<file path="config.mk">
export PLATFORM = ihp-sg13g2
export DESIGN_NAME = ev_bms_vlsi
export DESIGN_NICKNAME = d
export VERILOG_FILES = /design/src/rtl/ev_bms_vlsi.sv
export SDC_FILE = /design/constraint.sdc
export NUM_CORES = 1
export LEC_CHECK = 0
export ABC_CLOCK_PERIOD_IN_PS = 1300
export BUFFER_PORTS_ARGS = -buffer_cell sg13g2_buf_2
export CAP_MARGIN = 15
export CORE_UTILIZATION = 42
export CTS_CLUSTER_DIAMETER = 100
export CTS_CLUSTER_SIZE = 8
export DETAILED_ROUTE_END_ITERATION = 7
export GPL_ROUTABILITY_DRIVEN = 0
export MAX_ROUTING_LAYER = Metal4
export PLACE_DENSITY_LB_ADDON = 0.1
export SYNTH_ARGS = -nofsm -noshare
export SYNTH_HDL_FRONTEND = slang
export SYNTH_SLANG_ARGS = --single-unit
</file>
<file path="constraint.sdc">
create_clock -name clk -period 1.3 [get_ports clk]
set_input_delay 0.065 -clock clk [delete_from_list [all_inputs] [get_ports clk]]
set_output_delay 0.065 -clock clk [all_outputs]
set_load 0.01 [all_outputs]
</file>
<file path="src/rtl/ev_bms_vlsi.sv">
// 3-cell EV pack protection controller: threshold flags, FET enable FSM, SOH wear counter.
// Latency 2 edges input->output; no backpressure, every cycle is sampled.
module ev_bms_vlsi #(
   parameter logic [11:0] OV_TH        = 12'd4000,
   parameter logic [11:0] UV_TH        = 12'd3000,
   parameter logic [11:0] OC_TH        = 12'd3000,
   parameter logic [11:0] OT_TH        = 12'd800,
   parameter logic [7:0]  SOC_LOW      = 8'd5,
   parameter logic [7:0]  SOC_HIGH     = 8'd95,
   parameter logic [7:0]  SOH_INIT     = 8'd100,
   parameter logic [7:0]  SOH_MIN      = 8'd70,
   parameter int unsigned CLEAR_CYCLES = 4
) (
   input  logic        clk,
   input  logic        rst_n,
   input  logic [11:0] cell_1_voltage_adc,
   input  logic [11:0] cell_2_voltage_adc,
   input  logic [11:0] cell_3_voltage_adc,
   input  logic [11:0] pack_current_adc,
   input  logic [11:0] temperature_adc,
   input  logic [7:0]  soc_percent,
   output logic        charge_en_fsm,
   output logic        discharge_en_fsm,
   output logic        system_fault,
   output logic [7:0]  soh_percent,
   output logic        soh_fault
);

   localparam int CW = $clog2(CLEAR_CYCLES + 2);
   localparam logic [CW-1:0] LP_CLEAR = CW'(CLEAR_CYCLES);

   typedef enum logic [1:0] {
      IDLE    = 2'd0,
      NORMAL  = 2'd1,
      FAULT   = 2'd2,
      RECOVER = 2'd3
   } state_t;

   state_t        r_state;
   logic [CW-1:0] r_cnt;
   logic          r_fault_q;
   logic          r_soc_low_q;
   logic          r_soc_high_q;

   logic          w_ov;
   logic          w_uv;
   logic          w_oc;
   logic          w_ot;
   logic [7:0]    w_soc;
   logic [7:0]    w_soh_dec;
   logic [CW-1:0] w_cnt_inc;

   assign w_ov = (cell_1_voltage_adc > OV_TH) || (cell_2_voltage_adc > OV_TH) ||
                 (cell_3_voltage_adc > OV_TH);
   assign w_uv = (cell_1_voltage_adc < UV_TH) || (cell_2_voltage_adc < UV_TH) ||
                 (cell_3_voltage_adc < UV_TH);
   assign w_oc = pack_current_adc > OC_TH;
   assign w_ot = temperature_adc > OT_TH;
   // SOC codes above 100 come from a misbehaving estimator; treat them as full.
   assign w_soc = (soc_percent > 8'd100) ? 8'd100 : soc_percent;

   assign w_soh_dec = (soh_percent == 8'd0) ? 8'd0 : soh_percent - 8'd1;
   assign w_cnt_inc = r_cnt + CW'(1);

   always_ff @(posedge clk or negedge rst_n) begin
      if (!rst_n) begin
         r_fault_q    <= 1'b0;
         r_soc_low_q  <= 1'b0;
         r_soc_high_q <= 1'b0;
      end else begin
         r_fault_q    <= w_ov | w_uv | w_oc | w_ot;
         r_soc_low_q  <= w_soc < SOC_LOW;
         r_soc_high_q <= w_soc > SOC_HIGH;
      end
   end

   always_ff @(posedge clk or negedge rst_n) begin
      if (!rst_n) begin
         r_state          <= IDLE;
         r_cnt            <= '0;
         charge_en_fsm    <= 1'b0;
         discharge_en_fsm <= 1'b0;
         system_fault     <= 1'b0;
         soh_percent      <= SOH_INIT;
         soh_fault        <= 1'b0;
      end else begin
         case (r_state)
            IDLE: begin
               // Entry from IDLE is not wear, so SOH is left alone here.
               if (r_fault_q) begin
                  r_state          <= FAULT;
                  charge_en_fsm    <= 1'b0;
                  discharge_en_fsm <= 1'b0;
                  system_fault     <= 1'b1;
               end else begin
                  r_state          <= NORMAL;
                  charge_en_fsm    <= ~r_soc_high_q;
                  discharge_en_fsm <= ~r_soc_low_q;
                  system_fault     <= 1'b0;
               end
            end
            NORMAL: begin
               if (r_fault_q) begin
                  r_state          <= FAULT;
                  charge_en_fsm    <= 1'b0;
                  discharge_en_fsm <= 1'b0;
                  system_fault     <= 1'b1;
                  soh_percent      <= w_soh_dec;
                  soh_fault        <= w_soh_dec < SOH_MIN;
               end else begin
                  charge_en_fsm    <= ~r_soc_high_q;
                  discharge_en_fsm <= ~r_soc_low_q;
                  system_fault     <= 1'b0;
               end
            end
            FAULT: begin
               charge_en_fsm    <= 1'b0;
               discharge_en_fsm <= 1'b0;
               system_fault     <= 1'b1;
               if (!r_fault_q) begin
                  r_state <= RECOVER;
                  r_cnt   <= CW'(1);
               end
            end
            RECOVER: begin
               if (r_fault_q) begin
                  r_state          <= FAULT;
                  r_cnt            <= '0;
                  charge_en_fsm    <= 1'b0;
                  discharge_en_fsm <= 1'b0;
                  system_fault     <= 1'b1;
                  soh_percent      <= w_soh_dec;
                  soh_fault        <= w_soh_dec < SOH_MIN;
               end else if (w_cnt_inc >= LP_CLEAR) begin
                  r_state          <= NORMAL;
                  r_cnt            <= '0;
                  charge_en_fsm    <= ~r_soc_high_q;
                  discharge_en_fsm <= ~r_soc_low_q;
                  system_fault     <= 1'b0;
               end else begin
                  r_cnt            <= w_cnt_inc;
                  charge_en_fsm    <= 1'b0;
                  discharge_en_fsm <= 1'b0;
                  system_fault     <= 1'b1;
               end
            end
            default: begin
               r_state <= IDLE;
               r_cnt   <= '0;
            end
         endcase
      end
   end

endmodule

</file>
# Word level (Yosys, flattened, before mapping)
# Index checks and enable logic that the tools add are counted.
dict set report word_totals {
  regBits 20
  wordCells 72
}
dict set report classes {
  n_addsub 2
  magnitude_cmp 13
  eq_ne 6
  mux 24
  bitwise_logic 5
  reduce_logical 12
}
# operator count
set op_table {}
lappend op_table {{$gt 12x12->1 const B} 4}
lappend op_table {{$lt 12x12->1 const B} 3}
lappend op_table {{$gt 8x7->1 const B} 2}
lappend op_table {{$mux 8} 2}
lappend op_table {{$gt 12x10->1 const B} 1}
lappend op_table {{$mux 2} 5}
lappend op_table {{$mux 1} 9}
lappend op_table {{$mux 3} 3}
lappend op_table {{$pmux 1 s3} 3}
lappend op_table {{$logic_not 8->1} 1}
lappend op_table {{$lt 8x3->1 const B} 1}
lappend op_table {{$lt 8x7->1 const B} 1}
lappend op_table {{$pmux 2 s4} 1}
lappend op_table {{$sub 8x1->8 const B} 1}
lappend op_table {{$pmux 3 s2} 1}
lappend op_table {{$eq 2x2->1 const B} 2}
lappend op_table {{$logic_or 1x1->1} 4}
lappend op_table {{$ne 2x2->1 const B} 2}
lappend op_table {{$reduce_and 2->1} 2}
lappend op_table {{$reduce_or 2->1} 2}
lappend op_table {{$add 3x1->3 const B} 1}
lappend op_table {{$ge 3x3->1 const B} 1}
lappend op_table {{$ne 3x3->1 const B} 1}
lappend op_table {{$or 1x1->1} 3}
lappend op_table {{5 further kinds} 6}

# Depth between registers and ports, before layout
# Gate-level depths: netlist (run 1).
dict set report logic_depth {
  word_depth 6
  ltp_mapped 5
  ltp_nobuf 5
}

# Least setup slack after synthesis (run 1)
# Ideal clock, no wire load.
dict set report synth_timing {
  path_type {flip-flop to flip-flop}
  start {reg soh_percent[0]}
  end {reg soh_percent[6]}
  setup_ns 0.122
  arrival_ns 0.888
  required_time_ns 1.178
  slack_ns 0.290
  path_stages_with_launch 6
  synth_period_minus_slack_ns 1.010
  cell_sequence {dfrbpq_1 -> nand3b_1 -> or3_1 -> nor2_2 -> and2_2 -> mux2_1}
}
dict set report synth_via {
  elab_chain_len 2
  elab_cells_between_ends 3
  cone_classes {add/sub: 1; mux: 1; reduce/logical: 1}
}
# item line
set synth_rtl {}
lappend synth_rtl {{from (decl)} 25} ;# output logic [7:0] soh_percent,
lappend synth_rtl {{from (signal assigned)} 108} ;# soh_percent <= w_soh_dec;
lappend synth_rtl {{from (signal assigned)} 132} ;# soh_percent <= w_soh_dec;
lappend synth_rtl {{$sub 8x1->8 or $logic_not 8->1 (tied branches)} 62} ;# assign w_soh_dec = (soh_percent == 8'd0) ? 8'd0 : soh_percent - 8'd1;
lappend synth_rtl {{$mux 8 *} 62}
# Every way passes the cells marked *; elsewhere a longest branch is shown, timed or not.
# A chain may end at the register's enable or synchronous reset.

# Worst setup path after layout (run 1)
dict set report layout_timing {
  start {reg soh_percent[2]}
  end {reg soh_percent[1]}
}
dict set report layout_via {
  elab_chain_len 2
}
# item line
set layout_rtl {}
lappend layout_rtl {{$logic_not 8->1} 62}
lappend layout_rtl {{$mux 8} 62}
# Every way passes these cells.

==> results of run 1 <==
per-stage QoR:
step | instance area (sq um) | hold WS, ns
finish | 2682 | 0.05996
global route | 2682 | 0.04094
CTS | 2682 | 0.05019
detailed placement | 2615 | 0.1909
global placement | 2615 | 0.1882
floorplan | 1865 | 0.1209
power by group through the flow:
stage	Sequential (mW)	Combinational (mW)	Clock, mW
floorplan	0.814	0.0322	0
global placement	0.813	0.124	0
detailed placement	0.814	0.128	0
CTS	0.802	0.131	0.203
global route	0.801	0.144	0.231
finish	0.802	0.131	0.194
sequential cells by signal, summed over array words and instances (netlist names):
name / cells
soh_percent: 8
r_cnt: 2
r_state: 2
charge_en_fsm: 1
discharge_en_fsm: 1
r_fault_q: 1
r_soc_high_q: 1
r_soc_low_q: 1
soh_fault: 1
system_fault: 1
routing by layer:
metal | GRT usage, % | vias to the layer above | share of wire, %
Metal2 | 15.45 | 502 | 46
Metal4 | 0 | 0 | 1.8
Metal3 | 12.70 | 16 | 52
Metal1 | - | 626 | -
Metal5 | - | - | 0
kinds of logic after synthesis:
family          count (synthesis)  synth area share (%)
simple gates                   66                 32.69
compound gates                 24                 13.52
flops                          19                 49.90
buf+inv                        10                 2.918
mux                             1                0.9728
worst max-delay path: cells and delay by family, from the launching register on:
kind	cells	cell delay, ns
DFF	1	0.21
buffers and inverters	1	0.08
and+or+nand+nor	3	0.61
AOI/OAI and AO/OA	1	0.10
path summary, 6_finish.rpt:
kind                                     start          endpoint  slack [ns]  depth (start not counted)
worst max-delay path            soh_percent[2]    soh_percent[1]        0.20                          5
worst min-delay path            soc_percent[4]       r_soc_low_q        0.06                          4
worst max register to register  soh_percent[2]    soh_percent[1]        0.20                          5
worst min register to register     r_soc_low_q  discharge_en_fsm        0.23                          1
max in group asynchronous                rst_n    soh_percent[0]        0.91                          2
min in group asynchronous                rst_n  discharge_en_fsm        0.11                          1
cell usage in the layout, fill, tap and decap left out, drive strengths merged:
cell,Yosys,final
buf,0,88
dfrbpq,19,19
nand3,14,14
nor2,13,13
inv,10,11
nor3,8,8
o21ai,7,7
a21oi,7,7
nand2,7,7
a21o,7,7
nor4,5,5
nor2b,5,5
nand4,3,3
or4,3,3
and2,3,3
nand2b,2,2
or3,2,2
a22oi,2,2
a221oi,1,1
nand3b,1,1
mux2,1,1
dlygate4sd3,0,1
timing repair:
item | 4_1_cts | 5_1_grt
endpoints found under the hold margin | 1 | 0
hold buffers | 1 | 0
setup buffers | 0 | 0
final cells by class:
cell class	instances	share of cell area, %
inverter	10	2.030
timing repair buffer	84	28.55
clock inverter	1	0.2030
clock buffer	5	1.691
sequential	19	34.71
multi-input combinational	91	32.81
==> summary by stage, run 1 <==
Power
The leakage power is 113.4 nW. The reported net switching power is 0.1770 mW. The relative contribution of combinational cells to total power is 11.6%.

In this run switching power makes up 15.70% of total power. Dividing total power by cell area gives a power density of 420.4 nW/um^2. Sequential cells account for 71.2% of the total power. The internal cell power is 0.9503 mW. The total chip power is 1.127 mW. IR analysis of the VDD net gives a maximum drop of 3.782 mV.

In this run, the clock network consumes 17.2% of the power.

CTS
The H-tree generated during clock tree synthesis spans 2 levels. TritonCTS built the clock tree. Gates resized during post-CTS repair numbered 0. No sink is reached through more buffers than the 2 on the longest clock path. The TritonCTS sink count is 19. Clock-pin slew was measured on the worst setup and hold paths at 0.06 ns. TritonCTS created 5 clock buffers. The later-pin clock latency in the skew report is 0.18 ns. Clock tree synthesis selected as its root buffer the cell buf_2.

STA
The post-route setup TNS is 0 ns. The final critical path takes up 84.66% of the cycle. Setup repair after global routing left no endpoint under its margin. For the final database, setup skew stands at 0.004470 ns. The worst slew margin relative to its limit is 90.65%. Counting I/O delays and the setup requirement, the final critical path takes 1.101 ns.

Timing would allow up to 0.9086 GHz. The final worst setup slack is 0.1995 ns. The number of slew-limit violations in the final report is 0. The final hold violation count is 0.

The number of max-fanout violations in the final report is 0. The transition time at the pin with the least slew margin is 0.2346 ns. The number of setup violations in the final report is 0.

Global route
Entering global routing, the biggest net connects 9 pins. The via count of the first global-routing pass is 1287. The initial antenna violation count is 0. The first global-routing pass estimated 7869 um of wire. The total congestion overflow after global routing is 0.

The all-layer global routing usage is 9.743%.

Worst hold path
The worst hold path belongs to the class input port to flip-flop.

Final layout
The ratio of cells with drive above 1 in the final layout is 41.90%. Compared with the post-synthesis result, the final layout area differs by 43.77%. For this run, the share of the core covered by cells in the final layout is 63.00%. Summing all multi-input logic gate instances after layout gives 880.0 sq um. The count of antenna diodes in the layout is 0. Once layout is complete, the cells apart from fillers number 210. The register area is 930.8 sq um. The final layout net count is 281. The number of fill cells is 232.

Die
The region available for standard cell placement spans 4257 sq um. The number of well taps is 0. The initial standard-cell utilization of the core is 43.82%. The number of core rows is 17. 82 I/O pins were placed. The horizontal die dimension is 101.6 um. The height of the chip is 101.6 um.

The die outline area is 10330 sq um.

Run
Max-cap violations in this run came to 0.

Run status
The flow ran to the end, and the final reports show no timing, DRC or antenna violations.

Worst setup path
The kind of start point of the critical path is a flip-flop. The worst-path maximum fanout is 4. The signal on the critical path passes through inv_1 > nor4_1 > nand4_1 > and2_1 > a21o_1. For this run, the slowest stage of the critical path takes 0.27 ns. Data on the critical path is required at its endpoint by 1.38 ns. The worst setup path is captured at a flip-flop. Data arrives at the worst endpoint at 1.18 ns.

The cell with the largest stage delay on the worst path is nand4_1. The path type of the worst setup path is flip-flop to flip-flop.

Yosys
After synthesis, the largest area contributor takes up 49.90% of total cell area. The synthesized net count is 190. For this run, the number of Yosys warnings is 1. Sequential cells were found to cover 49.90% of the synthesized design area.

The netlist area before placement is 1865 sq um. After synthesis, the cell types taking the most area are dfrbpq_1 (50%), nand3_1 (6.8%), a21o_1 (4.8%), nor2_1 (4.7%), nor3_1 (3.9%). The dominant synthesized flop cell is dfrbpq_1.

Synthesis produced 120 cells. The synthesized flop and latch total is 19. The cell accounting for the most synthesized area is dfrbpq_1. The synthesized netlist contains 22 unique library cells. The dominant cell by count in the synthesized netlist is dfrbpq_1. Sorting the synthesized cells by how often they occur yields dfrbpq_1 (19), nand3_1 (14), nor2_1 (12). After synthesis, the mean cell area works out to 15.54 sq um.

Drt
After detailed routing, the average wire length per cell comes to 24.13 um. Dividing the detail-routed via count by the number of cells gives 5.448. The first-iteration detailed-routing DRC count is 51. The Metal3 wire length is 2651 um.

The detailed-routed wire length on Metal4 is 90 um. The routed wire length is 5068 um. The length of routed wiring on Metal2 is 2326 um. The routed via count is 1144. In the routed design, unresolved DRC markers number 0.

The number of search-and-repair iterations in the first detailed-routing pass is 4. In this run the remaining antenna-violating nets after routing total 0.

Placed design
The HPWL after detailed placement is 4388 um. The number of placed cells counting well taps is 203. The number of port buffers is 81. The worst slack after detailed placement is 0.2126 ns.
Power figures use the tool's default switching activity.
==> run 2: changes to the inputs <==
- ABC_CLOCK_PERIOD_IN_PS: 1300 -> 1000
- CORE_UTILIZATION: 42 -> 38
- clock period: 1.3 -> 1 ns (I/O delays scaled with it)
==> run 2 against run 1 <==
  * First-iteration DRC count grew 22%
  * Non-clock buffer count up 11
  * Setup slack lost 0.16 ns
  * Highest routed layer unchanged
  * Critical path depth grew 1
==> summary by stage, run 2 (synthesized netlist as in run 1, its figures left out) <==
CTS
TritonCTS built the clock tree. For the worst-skew pair, the clock arrives at the later sink with an insertion delay of 0.19 ns. The clock passes through at most 2 buffers. The CTS buffer count is 5.

The TritonCTS sink count is 19. The root buffer cell chosen for the clock tree is buf_4. The clock tree synthesis step divided the H-tree into 2 levels.

The post-CTS clock slew at the launch and capture registers of the worst setup and hold paths is 0.04 ns.

STA
The number of max-fanout violations in the final report came to 0. The transition time at the pin with the least slew margin is 0.1624 ns. The number of slew-limit violations in the final report is 0. The ratio of final minimum period to clock period is 96.21%. The worst clock skew is 0.007289 ns.

The final critical-path required period is 0.9621 ns. On the final layout, the worst hold slack is 0.05403 ns. The final hold violation count is 0.

The worst slew margin relative to its limit is 93.52%. The achievable frequency is 1.039 GHz. Setup violations remaining at the end of the flow were counted as 0.

Placed design
The count of buffers added on input and output ports is 81. After detailed placement, the design holds a cell count of 213. The HPWL after detailed placement is 4396 um.

Worst setup path
The worst reg2reg path endpoint is soh_percent[6]. The setup path with the least slack is of type flip-flop to flip-flop. STA classifies the critical path startpoint as a flip-flop. For the worst setup path, the data required time is 1.07 ns.

The launching point of the worst reg2reg path is soh_percent[2]. In this run the worst path has a maximum fanout of 3. In this run the register-to-register setup slack is 0.04 ns. For the worst flop-to-flop path, the logic depth is 6.

STA classifies the critical path endpoint as a flip-flop. The arrival time of the worst setup path is 1.03 ns.

Power
The power density relative to cell area is 563.0 nW/um^2. The clock network is responsible for 22.1% of the overall power. The share of total power dissipated in combinational logic is 11.5%. The internal cell power is 1.329 mW.

The highest ir drop seen on vdd is 6.591 mV. The leakage power is 135.3 nW. The switching share of power is 15.51%. For this design the total switching power over the nets is 0.2440 mW. The share of power burned in registers is 66.4%.

Final layout
Excluding fillers, the count of instances in the completed layout stands at 221. The count of antenna diodes in the layout is 0. The post-layout utilization of the core is 59.00%. The largest registers in the layout are soh_percent x8, r_cnt x2, r_state x2. The ratio of cells with drive above 1 in the final layout is 41.18%. The commonest non-fill, non-tap cell in the layout is buf_2.

The register with the most flip-flops in the layout has 8 of them. Ranked by flip-flop count, first place goes to soh_percent. The net count of the finished layout is 292. The area growth from synthesis to layout is 49.81%. The top cell types in the final layout, fill and taps aside, are buf_2 (83), dfrbpq_1 (18), nand3_1 (14).

Drt
The antenna violation net count after detailed routing is 0. The routed wire length is 5111 um. The number of DRC violations after detailed routing is 0. The first-iteration detailed-routing DRC count is 62. After detailed routing, the average wire length per cell comes to 23.13 um. The routed via count is 1156. The number of search-and-repair iterations in the first detailed-routing pass is 4. After detailed routing, the number of vias per cell comes to 5.231.

Worst hold path
The number of stages on the worst hold path is 4. The worst hold path begins at soc_percent[4]. The end point of the most critical hold path is r_soc_low_q. The class of the tightest hold or removal check is input port to flip-flop.

Global route
The total congestion overflow after global routing is 0. The largest net degree at the start of global routing is 9. The via count of the first global-routing pass is 1285. The first global-routing pass estimated 7934 um of wire.

In the global route stage, overall resource usage came out at 9.210%. The initial antenna violation count came to 0.

Die
Once the floorplan was initialized, standard cells occupied 39.39% of the core. The die covers 11040 sq um. The core footprint is 4736 sq um. The number of well taps is 0. The horizontal die dimension is 105.1 um.

In this run the vertical extent of the chip is 105.1 um. For this design the top-level I/O count stands at 82. The number of core rows is 18.

Run
The max-cap violation count is 0.

Run status
The flow ran to the end, and the final reports show no timing, DRC or antenna violations.
==> run 2: cell types whose count changed in the layout (fill, tap and decap cells not counted) <==
| cell | previous run | this run |
|---|---|---|
| dfrbpq_1 | 19 | 18 |
| buf_1 | 2 | 11 |
| buf_2 | 86 | 83 |
| buf_4 | 0 | 5 |
| dfrbpq_2 | 0 | 1 |
==> run 2: cell type report <==
| type | count | area [sq um] |
|---|---|---|
| Fill cell | 268 | 1941 |
| Sequential cell | 19 | 932.6 |
| Timing Repair Buffer | 95 | 849.1 |
| Multi-Input combinational cell | 91 | 880.0 |
| Inverter | 10 | 54.43 |
| Clock buffer | 5 | 72.58 |
| Clock inverter | 1 | 5.443 |
==> run 2: layer usage <==
layer   global-route usage (%)  vias up  routed length [um]
Metal1                       -      650                   -
Metal2                   15.68      496                2675
Metal3                   11.19       10                2373
Metal4                 0.08937        0                  62
Metal5                       -        -                   0
==> run 2: timing repair <==
action | CTS | global route
resized for setup | 0 | 1
endpoints found under the setup margin | 0 | 7
setup buffers | 0 | 1
hold buffers | 1 | 0
hold endpoints to repair | 1 | 0
==> run 2: power by group through the flow <==
stage | clock network [mW] | logic (mW) | registers, mW
detailed placement | 0 | 0.177 | 1.05
CTS | 0.359 | 0.181 | 1.04
global placement | 0 | 0.170 | 1.05
floorplan | 0 | 0.0419 | 1.06
finish | 0.348 | 0.180 | 1.04
global route | 0.395 | 0.198 | 1.04
==> run 2: worst max-delay path, cell delays in order (launching register included) <==
cell and delay [ns]:
dfrbpq_2 0.20, inv_1 0.05, buf_1 0.09, or3_1 0.17, nor2_2 0.06, and2_2 0.12
mux2_1 0.17
==> run 2: metrics by stage <==
stage	TNS [ns]	setup slack (ns)	area [sq um]	power (mW)
2_1_floorplan	-0.01004	-0.01004	1865	1.100
3_3_place_gp	0	0.04785	2689	1.224
3_5_place_dp	0	0.02546	2689	1.232
4_1_cts	0	0.008457	2783	1.582
5_1_grt	-0.03312	-0.01274	2794	1.637
6_report	0	0.03789	2794	1.573
==> run 2: how the worst max path moves through the flow <==
stage | startpoint | to | slack, ns | cells after the start
global route | soh_percent[2] | soh_percent[6] | -0.01 | 6
detailed placement | soh_percent[2] | soh_percent[1] | 0.03 | 5
global placement | soh_percent[2] | soh_percent[1] | 0.05 | 5
CTS | soh_percent[2] | soh_percent[1] | 0.008 | 5
floorplan | soh_percent[0] | soh_percent[6] | -0.01 | 5
finish | soh_percent[2] | soh_percent[6] | 0.04 | 6
==> run 3: changes to the inputs <==
- PLACE_DENSITY: unset -> 0.76
- PLACE_DENSITY_LB_ADDON: 0.1 -> unset
==> run 3 against run 2 <==
  * Critical path depth fell by 1
  * Highest routed layer unchanged
  * Utilization fell by 0.34 points
  * Sequential power barely moved
==> summary by stage, run 3 (synthesized netlist as in run 1, its figures left out) <==
Run status
The run finished with clean final reports.

CTS
After clock tree synthesis, the clock-pin slew on the worst setup and hold paths is 0.04 ns. The number of levels the H-tree was split into is 2. The TritonCTS sink count is 19. The CTS buffer count is 5. The clock passes through at most 2 buffers. The tree is rooted in a buf_4. The clock reaches the later pin of the worst-skew pair after 0.18 ns.

TritonCTS built the clock tree.

Worst setup path
The critical path in this run is classified as flip-flop to flip-flop. The largest incremental delay on the critical path is 0.21 ns. STA classifies the critical path startpoint as a flip-flop. The count of buffering cells on the critical path with inverters included is 0. The critical path goes through nand3b_1 > or3_1 > nor2_2 > and2_2 > mux2_1. The kind of cell adding the most delay to the critical path is simple AND/OR/NAND/NOR gates. The data required time of the worst path is 1.06 ns. In this run the worst path has a maximum fanout of 5. The arrival time of the worst setup path is 1.01 ns. The endpoint type of the worst setup path is a flip-flop. The cell with the largest stage delay on the worst path is dfrbpq_2.

Global route
The via count of the first global-routing pass is 1235. The total congestion overflow after global routing is 0. The all-layer global routing usage is 9.598%. The global-route wire length before repair is 8143 um. Entering global routing, the biggest net connects 9 pins. The initial antenna violation count is 0.

Final layout
With fillers left out, the area of the finished cells amounts to 2778 sq um. The final layout net count is 288. The repair_antennas step left the layout with diodes totalling 0.

The library cell used most frequently in the layout, excluding fill and tap cells, is buf_2. In the layout the commonest cells are buf_2 (82), dfrbpq_1 (17), nand3_1 (14). The post-synthesis to final-layout area growth is 48.93%. In the final layout, the share of cells above drive strength 1 is 42.86%. The final cell count without fillers is 217. The number of flip-flops under the largest register name is 8. The register bank with the most flops is soh_percent.

At the end of the flow the core is filled with cells to 58.66%. The largest registers in the layout are soh_percent x8, r_cnt x2, r_state x2.

STA
The final worst setup slack is 0.05550 ns. The worst pin sits at a relative slew slack of 92.95%. The worst hold slack is 0.04381 ns. The number of max-fanout violations in the final report is 0. Summed over all failing endpoints, the final setup total negative slack is 0 ns.

The number of slew-limit violations in the final report is 0. The final hold violation count was 0. The transition time at the pin with the least slew margin is 0.1768 ns. The achievable frequency is 1.059 GHz.

The worst path needs 0.9445 ns of the cycle, external delays included. The worst clock skew is 0.004685 ns. Setup violations remaining at the end of the flow were counted as 0.

Dividing the final minimum period by the clock period gives 94.45%.

Die
The initial standard-cell utilization of the core is 39.39%. The die outline area is 11040 sq um. The core footprint is 4736 sq um. The die is 105.1 um tall.

The count of boundary I/O pins is 82. The horizontal die dimension is 105.1 um. The number of well taps is 0.

The number of core rows is 18.

Drt
The antenna violation net count after detailed routing is 0. Summed over all layers, the routed wires come to 5334 um. After detailed routing, the average wire length per cell comes to 24.58 um.

Before antenna repair, the detailed router went through 4 iterations. For this block, the initial DRC count from the detailed router was 55. The routed layout has 1170 vias. The number of DRC violations after detailed routing is 0.

After detailed routing, the number of vias per cell comes to 5.392.

Worst hold path
In this run the worst hold path is classified as input port to flip-flop.

Placed design
The worst slack after detailed placement is 0.01388 ns. The number of placed instances, taps included, is 210. The HPWL after detailed placement is 4718 um.

The number of port buffers is 81. After detailed placement, the total cell area comes to 2665 sq um.

Power
In this run the static leakage power is 135.5 nW. The internal cell power is 1.327 mW. Sequential cells burn 66.8% of the power. The switching share of power is 15.59%. The highest ir drop seen on vdd is 7.707 mV. The clock share of power is 22.1%. The power density relative to cell area is 566.1 nW/um^2. The reported net switching power is 0.2452 mW. The total chip power is 1.572 mW. Combinational logic is responsible for 11.1% of the overall power.

Run
The max-cap violation count is 0.
==> run 3: cell type report <==
cell class                 instances  area, sq um
fill                             277         1958
sequential                        19        934.4
clock buffer                       5        72.58
timing repair buffer              91        818.3
multi-input combinational         91        890.9
clock inverter                     1        5.443
inverter                          10        56.25
==> run 3: path summary, 6_finish.rpt <==
path                       cells past startpoint            from          endpoint  slack, ns
setup / recovery                               5  soh_percent[0]    soh_percent[6]       0.06
hold / removal                                 4  soc_percent[4]       r_soc_low_q       0.04
setup reg to reg                               5  soh_percent[0]    soh_percent[6]       0.06
hold reg to reg                                1     r_soc_low_q  discharge_en_fsm       0.23
max in group asynchronous                      2           rst_n     charge_en_fsm       0.66
min in group asynchronous                      1           rst_n    soh_percent[4]       0.11
==> run 3: tightest hold or removal path: stages <==
cell,delay [ns]
buf_2,0.05
nor4_1,0.03
nand2_1,0.03
nor2_1,0.03
==> run 3: per-layer routing <==
metal | wire length, um | vias to the layer above | GRT usage (%)
Metal1 | - | 644 | -
Metal2 | 3129 | 503 | 18.95
Metal3 | 2120 | 23 | 9.786
Metal4 | 84 | 0 | 0
Metal5 | 0 | - | -
==> run 3: what timing repair did <==
action / in CTS / in global routing
endpoints found under the hold margin: 1 / 0
resized for setup: 0 / 5
setup buffers: 0 / 0
endpoints found under the setup margin: 0 / 7
hold buffers: 1 / 0
==> run 3: power groups by stage <==
stage	clock network (mW)	logic [mW]	registers (mW)
global placement	0	0.162	1.06
CTS	0.362	0.173	1.05
finish	0.348	0.174	1.05
detailed placement	0	0.170	1.06
floorplan	0	0.0419	1.06
global route	0.398	0.191	1.05
